[config.mk]
export PLATFORM = ihp-sg13g2
export DESIGN_NAME = wishbone_read_master
export DESIGN_NICKNAME = d
export VERILOG_FILES = /design/src/rtl/wishbone_read_master.sv
export SDC_FILE = /design/constraint.sdc
export NUM_CORES = 1
export LEC_CHECK = 0
export BUFFER_PORTS_ARGS = -buffer_cell sg13g2_buf_2
export CAP_MARGIN = 20
export CORE_AREA = 18 18 163 166
export CTS_BUF_LIST = sg13g2_buf_4
export DETAILED_ROUTE_END_ITERATION = 10
export DIE_AREA = 0 0 181 184
export GPL_ROUTABILITY_DRIVEN = 0
export GPL_TIMING_DRIVEN = 0
export PLACE_DENSITY = 0.69
export SKIP_CTS_REPAIR_TIMING = 1
export SYNTH_ARGS = -nofsm -noshare
export SYNTH_HDL_FRONTEND = slang
export SYNTH_SLANG_ARGS = --single-unit
[constraint.sdc]
create_clock -name clk_i -period 1.61 [get_ports clk_i]
set_input_delay 0.322 -clock clk_i [delete_from_list [all_inputs] [get_ports clk_i]]
set_output_delay 0.322 -clock clk_i [all_outputs]
set_load 0.01 [all_outputs]
[src/rtl/wishbone_read_master.sv]
// -----------------------------------------------------------------------------
// wishbone_read_master
//
// Wishbone classic initiator. Takes one little-endian request at a time from
// the core, runs it as a big-endian bus cycle and returns exactly one response.
// Retry terminations are re-issued in-block after a one-cycle backoff. Retry
// exhaustion, error terminations and (optionally) timeouts all come back as
// a response with rsp_err_o set.
//
// Optional feature: define WB_MASTER_TIMEOUT_EN to abort a bus cycle after
// TIMEOUT_CYCLES strobe cycles that see no termination. When it is not defined,
// the block waits in BUS indefinitely.
//
// Parameters:
//   MAX_RETRIES     re-issues allowed after rty_i (0 = first rty_i is an error)
//   TIMEOUT_CYCLES  strobe cycles before abort (1..255, timeout build only)
//
// Ports:
//   clk_i, rst_ni                clock, asynchronous active-low reset
//   req_valid_i / req_ready_o    request handshake
//   req_addr_i, req_we_i,
//   req_sel_i, req_wdata_i       request payload (little-endian)
//   rsp_valid_o / rsp_ready_i    response handshake
//   rsp_rdata_o, rsp_err_o       response payload (little-endian)
//   cyc_o, stb_o, we_o, adr_o,
//   sel_o, dat_o                 Wishbone outputs (big-endian lanes)
//   dat_i, ack_i, err_i, rty_i   Wishbone inputs
//   dbg_state                    current FSM state (IDLE=0 BUS=1 BACKOFF=2 RESP=3)
//
// Handshakes: a transfer happens on a rising edge where valid and ready are
// both high. Valid, once raised, stays high with a stable payload until that
// edge; ready may change freely.
// -----------------------------------------------------------------------------
module wishbone_read_master #(
   parameter int MAX_RETRIES    = 3,
   parameter int TIMEOUT_CYCLES = 255
) (
   input  logic        clk_i,
   input  logic        rst_ni,
   input  logic        req_valid_i,
   output logic        req_ready_o,
   input  logic [31:0] req_addr_i,
   input  logic        req_we_i,
   input  logic [3:0]  req_sel_i,
   input  logic [31:0] req_wdata_i,
   output logic        rsp_valid_o,
   input  logic        rsp_ready_i,
   output logic [31:0] rsp_rdata_o,
   output logic        rsp_err_o,
   output logic        cyc_o,
   output logic        stb_o,
   output logic        we_o,
   output logic [31:0] adr_o,
   output logic [3:0]  sel_o,
   output logic [31:0] dat_o,
   input  logic [31:0] dat_i,
   input  logic        ack_i,
   input  logic        err_i,
   input  logic        rty_i,
   output logic [1:0]  dbg_state
);

   typedef enum logic [1:0] {
      IDLE    = 2'd0,
      BUS     = 2'd1,
      BACKOFF = 2'd2,
      RESP    = 2'd3
   } state_t;

   state_t     state;
   logic       we_lat;     // we_o is forced low outside BUS, so keep the request's we here
   logic [7:0] retry_cnt;
   logic       tmo_hit;
   logic       unused_bits;

   assign dbg_state = state;

   function automatic logic [31:0] swap32(input logic [31:0] d);
      return {d[7:0], d[15:8], d[23:16], d[31:24]};
   endfunction

   function automatic logic [3:0] swap4(input logic [3:0] s);
      return {s[0], s[1], s[2], s[3]};
   endfunction

`ifdef WB_MASTER_TIMEOUT_EN
   localparam logic [7:0] TMO_LAST = 8'(TIMEOUT_CYCLES - 1);
   logic [7:0] tmo_cnt;

   // Held at zero outside BUS, so every entry to BUS (first issue or retry)
   // starts a fresh count. The count equals the number of termination-free
   // BUS cycles already seen; the abort fires on the TIMEOUT_CYCLES-th one.
   always_ff @(posedge clk_i or negedge rst_ni) begin
      if (!rst_ni) begin
         tmo_cnt <= 8'd0;
      end else if (state != BUS) begin
         tmo_cnt <= 8'd0;
      end else if (!(err_i || ack_i || rty_i)) begin
         tmo_cnt <= tmo_cnt + 8'd1;
      end
   end

   assign tmo_hit     = (tmo_cnt == TMO_LAST);
   assign unused_bits = ^req_addr_i[1:0];
`else
   assign tmo_hit     = 1'b0;
   assign unused_bits = ^req_addr_i[1:0] ^ (TIMEOUT_CYCLES == 0);
`endif

   always_ff @(posedge clk_i or negedge rst_ni) begin
      if (!rst_ni) begin
         state       <= IDLE;
         req_ready_o <= 1'b0;
         rsp_valid_o <= 1'b0;
         rsp_rdata_o <= 32'd0;
         rsp_err_o   <= 1'b0;
         cyc_o       <= 1'b0;
         stb_o       <= 1'b0;
         we_o        <= 1'b0;
         adr_o       <= 32'd0;
         sel_o       <= 4'd0;
         dat_o       <= 32'd0;
         we_lat      <= 1'b0;
         retry_cnt   <= 8'd0;
      end else begin
         case (state)
            IDLE: begin
               req_ready_o <= 1'b1;
               if (req_valid_i && req_ready_o) begin
                  adr_o       <= {req_addr_i[31:2], 2'b00};
                  sel_o       <= swap4(req_sel_i);
                  dat_o       <= swap32(req_wdata_i);
                  we_lat      <= req_we_i;
                  we_o        <= req_we_i;
                  cyc_o       <= 1'b1;
                  stb_o       <= 1'b1;
                  retry_cnt   <= 8'd0;
                  req_ready_o <= 1'b0;
                  state       <= BUS;
               end
            end

            BUS: begin
               if (err_i) begin
                  cyc_o       <= 1'b0;
                  stb_o       <= 1'b0;
                  we_o        <= 1'b0;
                  rsp_err_o   <= 1'b1;
                  rsp_rdata_o <= 32'd0;
                  rsp_valid_o <= 1'b1;
                  state       <= RESP;
               end else if (ack_i) begin
                  cyc_o       <= 1'b0;
                  stb_o       <= 1'b0;
                  we_o        <= 1'b0;
                  rsp_err_o   <= 1'b0;
                  rsp_rdata_o <= we_lat ? 32'd0 : swap32(dat_i);
                  rsp_valid_o <= 1'b1;
                  state       <= RESP;
               end else if (rty_i) begin
                  cyc_o <= 1'b0;
                  stb_o <= 1'b0;
                  we_o  <= 1'b0;
                  if (int'(retry_cnt) < MAX_RETRIES) begin
                     retry_cnt <= retry_cnt + 8'd1;
                     state     <= BACKOFF;
                  end else begin
                     rsp_err_o   <= 1'b1;
                     rsp_rdata_o <= 32'd0;
                     rsp_valid_o <= 1'b1;
                     state       <= RESP;
                  end
               end else if (tmo_hit) begin
                  cyc_o       <= 1'b0;
                  stb_o       <= 1'b0;
                  we_o        <= 1'b0;
                  rsp_err_o   <= 1'b1;
                  rsp_rdata_o <= 32'd0;
                  rsp_valid_o <= 1'b1;
                  state       <= RESP;
               end
            end

            // One dead bus cycle, then re-issue the latched request unchanged.
            BACKOFF: begin
               cyc_o <= 1'b1;
               stb_o <= 1'b1;
               we_o  <= we_lat;
               state <= BUS;
            end

            RESP: begin
               if (rsp_ready_i) begin
                  rsp_valid_o <= 1'b0;
                  req_ready_o <= 1'b1;
                  state       <= IDLE;
               end
            end

            default: state <= IDLE;
         endcase
      end
   end

endmodule

# After elaboration in Yosys (flattened, before gate mapping)
# Cells that the tools add are included.
dict set report totals {
  out_inout_bits 108
  in_bits 108
  ff_bits 114
  elab_cells 76
}
dict set report classes {
  n_eq_ne 12
  n_mux 36
  addsub 1
  order_cmp 1
  reduce_logical 14
}
# cell count
set ops {}
lappend ops {{$mux 32} 5}
lappend ops {{$mux 8} 5}
lappend ops {{$pmux 8 s2} 1}
lappend ops {{$mux 1} 15}
lappend ops {{$ne 2x2->1 const B} 6}
lappend ops {{$mux 2} 5}
lappend ops {{$reduce_and 3->1} 3}
lappend ops {{$add 8x1->8 const B} 1}
lappend ops {{$lt 8x2->1 const B} 1}
lappend ops {{$ne 4x4->1 const B} 2}
lappend ops {{$pmux 2 s4} 1}
lappend ops {{$pmux 1 s3} 2}
lappend ops {{$reduce_and 6->1} 1}
lappend ops {{$reduce_bool 2->1} 3}
lappend ops {{$reduce_bool 3->1} 2}
lappend ops {{$eq 2x2->1 const B} 2}
lappend ops {{$pmux 1 s2} 2}
lappend ops {{$reduce_and 2->1} 2}
lappend ops {{$reduce_and 4->1} 1}
lappend ops {{$ne 3x3->1 const B} 1}
lappend ops {{$eq 2x1->1 const B} 1}
lappend ops {{$logic_not 2->1} 1}
lappend ops {{$logic_and 1x1->1} 1}

# Logic depth before layout (Yosys ltp)
dict set report depth {
  word_depth 6
  mapped_depth 6
  ltp_nobuf 4
}

# Worst setup path before layout
# OpenSTA, ideal clock, no wires.
dict set report synth_timing {
  path_type {in2reg}
  startpoint {input port req_valid_i}
  endpoint {register adr_o[10]}
  arrival_time_ps 985
  required_time_ps 1488
  stages 5
  slack_ps 503
  n_path_buf 2
  path_cell_list {nand2_1 nor3_2 buf_2 buf_2 mux2_1}
}
dict set report synth_via {
  elab_chain_cells 2
}
# element line_no
set synth_lines {}
lappend synth_lines {{start, declared} 40} ;# input logic req_valid_i,
lappend synth_lines {{$logic_and 1x1->1} 129} ;# if (req_valid_i && req_ready_o) begin
lappend synth_lines {{$reduce_and 2->1 (no source line)} --}
lappend synth_lines {{end signal, assigned} 130} ;# adr_o <= {req_addr_i[31:2], 2'b00};
lappend synth_lines {{end, declared} 53} ;# output logic [31:0] adr_o,
# Every way passes these cells.
# A chain may end at the register's enable or synchronous reset.

# Worst setup path in the final report
dict set report layout_timing {
  startpoint {register state[1], in the netlist dbg_state[1]}
  endpoint {register sel_o[0]}
}
dict set report layout_via {
  elab_chain_cells 2
}
# element line_no
set layout_lines {}
lappend layout_lines {{start, declared} 70} ;# state_t state;
lappend layout_lines {{start signal, assigned} 112} ;# state <= IDLE;
lappend layout_lines {{start signal, assigned} 139} ;# state <= BUS;
lappend layout_lines {{start signal, assigned} 151} ;# state <= RESP;
lappend layout_lines {{$logic_not 2->1} 126} ;# case (state)
lappend layout_lines {{$reduce_and 2->1 (no source line)} --}
lappend layout_lines {{end signal, assigned} 131} ;# sel_o <= swap4(req_sel_i);
lappend layout_lines {{end, declared} 54} ;# output logic [3:0] sel_o,
# Every way passes these cells.

==> results.md <==
* Status: complete, but fails checks
* Failing checks: fanout limit
* Initial Util at 39.8%
* DR vias at 3,353
* Nets at 724
* Wirelength, routed at 18.8 mm
* Crit. End Element: register
* Compound-Gate Fraction of Synth Area at 6.75%
* First-pass DRT Iterations at 4
* Clock Pin Slew Worst Setup and Hold Paths at 40 ps
* Unique masters post-synth at 25
* R2r setup slk at 150 ps
* Antenna viol nets, final at 0
* WP data required at 1860 ps
* Clock Latency Late Sink at 370 ps
* Tot GR Track Use at 7.54%
* Layout Skew at 9.84 ps
* Max-fanout violation count at 1
* Yosys warnings at 1
* 1st-iter DRT viols at 121
* Num rows at 38
* Crit-path max FO at 8
* Max Fclk at 0.683 GHz
* Final core occ at 54.2%
* Fin Hold WS at 136 ps
* Max-Slew Margin vs Limit at 89.5%
* Final total power at 0.0106 W
* Min-delay src: req_wdata_i[14]
* IO Port Bufs at 211
* Critical R2R Capture: sel_o[0]$_DFFE_PN0P_
* Remaining DRCs at 0
* CTS Sinks at 114
* Synth area leader: dfrbpq_1
* Max VDD drop at 14.0 mV
* Largest net degree at the start of global routing at 17
* Mean area per synthesized cell at 26.0 µm²
* Avg WL per Cell at 29.9 µm
* Top cells by area, synth: dfrbpq_1 (68%), mux2_1 (15%), a21o_1 (5.1%)
* Pleak at 677 nW
* Dpl ws at -131 ps
* PD cells at 944 mW/mm²
* Worst setup path startpoint: dbg_state[1]$_DFFE_PN0P_
* Hold Violations, Final at 0
* N_taps at 0
* WHS Path Cells at 2
* CTS tree: built
* Die Ht at 184 µm
* Setup ws final at 147 ps
* Post-synthesis instance area at 0.00825 mm²
* Post-Synthesis Cells at 317
* Register area share after synthesis at 67.7%
* Worst Hold Class: input port to register
* Main combinational cell family by area after synthesis: multiplexers
* RSZ-0062 raised after global routing: false
* Post-Layout Inst Area at 0.0113 mm²
* Xor/xnor share of the synthesized area at 0%
* Initial antenna violation count at 0
* GR Overflow Total at 0
* Die width at 181 µm
* Layout area overhead at 36.4%
* First-pass GRT wire length at 27.8 mm
* Synth top area share at 67.7%
* CP Launch Type: register
* CTS buffer count at 49
* Max-cap violations at 0
* Simple-gate area share of the yosys netlist at 7.19%
* Area after DPL at 0.0104 mm²
* Antenna cells at 0
* Crit path arrival time at 1710 ps
* Yosys reg bits at 114
* Share of post-route cells with drive strength above 1 at 44.7%
* Reg2reg start: dbg_state[1]$_DFFE_PN0P_
* Max Slew Vio Count at 0
* Vias per std cell at 5.34
* H-tree depth at 5
* Hold endpoint: dat_o[22]$_DFFE_PN0P_
* Die area at 0.0333 mm²
* Worst R2R Path Depth at 8
* Final Cycle Share at 90.9%
* # setup viols final at 0
* Core Area at 0.0208 mm²
* Number of fill cells in the layout at 1,110
* IO Count at 216
* WS Path Type: register to register
* Post-synthesis mux area share at 15.0%
* Final HPWL DP at 14.8 mm
* Final min period at 1460 ps
* Root buffer cell: buf_4
* Worst Max-Slew Pin Slew at 263 ps
* Max clock buf depth at 3
* Vias in the first global route at 3,802
## cells by family after synthesis
group | after synthesis
multiplexers | 68
buffers and inverters | 23
flip-flops | 114
other | 1
AO/OA/AOI/OAI | 48
AND/OR/NAND/NOR | 63
## layout make-up
cell class                 instances  area, µm²  area share (%)
tie                                2       14.5           0.129
multi-input combinational        179       2380            21.2
buffer                            18        249            2.21
inverter                           5       27.2           0.242
sequential                       114       5580            49.6
clock inverter                    14       76.2           0.677
clock buffer                      49        711            6.32
timing repair buffer             247       2210            19.6
## flip-flops by register name (all words and copies together) (netlist names)
| register | count |
|---|---|
| we_o | 1 |
| rsp_valid_o | 1 |
| rsp_err_o | 1 |
| rsp_rdata_o | 32 |
| dat_o | 32 |
| we_lat | 1 |
| sel_o | 4 |
| adr_o | 30 |
| req_ready_o | 1 |
| dbg_state | 2 |
| retry_cnt | 8 |
| stb_o | 1 |
## worst max-delay path, cell delays in order, from the launching register on
cell      delay (ps)
dfrbpq_1         220
buf_16           100
buf_1            150
nor3_2           160
buf_2            140
buf_4            130
buf_2            110
buf_2            150
mux2_1           190
## worst max-delay path by stage
stage                                       end  slack [ps]  cells after the start
after floorplan           adr_o[10]$_DFFE_PN0P_         500                      5
after global placement     dat_o[5]$_DFFE_PN0P_        -330                      1
after detailed placement   adr_o[8]$_DFFE_PN0P_        -130                      8
after CTS                  sel_o[2]$_DFFE_PN0P_        -150                      8
after global routing       adr_o[4]$_DFFE_PN0P_           3                      8
final                      sel_o[0]$_DFFE_PN0P_         150                      8
## routing by layer
layer	up-vias	global-route usage [%]	routed length [µm]
Metal4	0	0	56
Metal2	1539	19.1	10300
Metal1	1800	-	-
Metal3	14	12.0	8370
Metal5	-	0	0
## per-stage QoR
step           instances  TNS (ps)
6_report             628         0
5_1_grt              628         0
4_1_cts              627     -3330
3_5_place_dp         564     -2960
3_3_place_gp         529    -32970
2_1_floorplan        318         0
## power breakdown
part | switching (W) | internal [W]
clock | 0.000781 | 0.00113
sequential | 0.000435 | 0.00559
combinational | 0.00115 | 0.00154
## Yosys cell counts (all sizes together)
library cell and count:
tielo 1, a22oi 1, nand3 4, nand4 1, nand3b 2, buf 18, mux2 68, or3 1
a21o 33, and3 1, inv 5, nor4 2, nor2b 8, nand2 9, o21ai 6, and2 32
dfrbpq 114, nor3 3, a21oi 8
## cell usage in the layout, fill, tap and decap left out
cell and count:
nor4_1 2, buf_1 36, inv_1 19, nand2_1 8, nor2b_1 8, buf_4 53, and3_1 1, a21o_1 33
a21oi_1 8, nor3_1 1, nand3b_1 2, or3_1 1, nor3_2 2, a22oi_1 1, nand2_2 1, nand4_1 1
dfrbpq_1 114, buf_8 4, buf_2 220, and2_1 32, nand3_1 4, o21ai_1 6, mux2_1 68, tielo 2
buf_16 1
No activity file was read; power rests on OpenSTA's default activity.
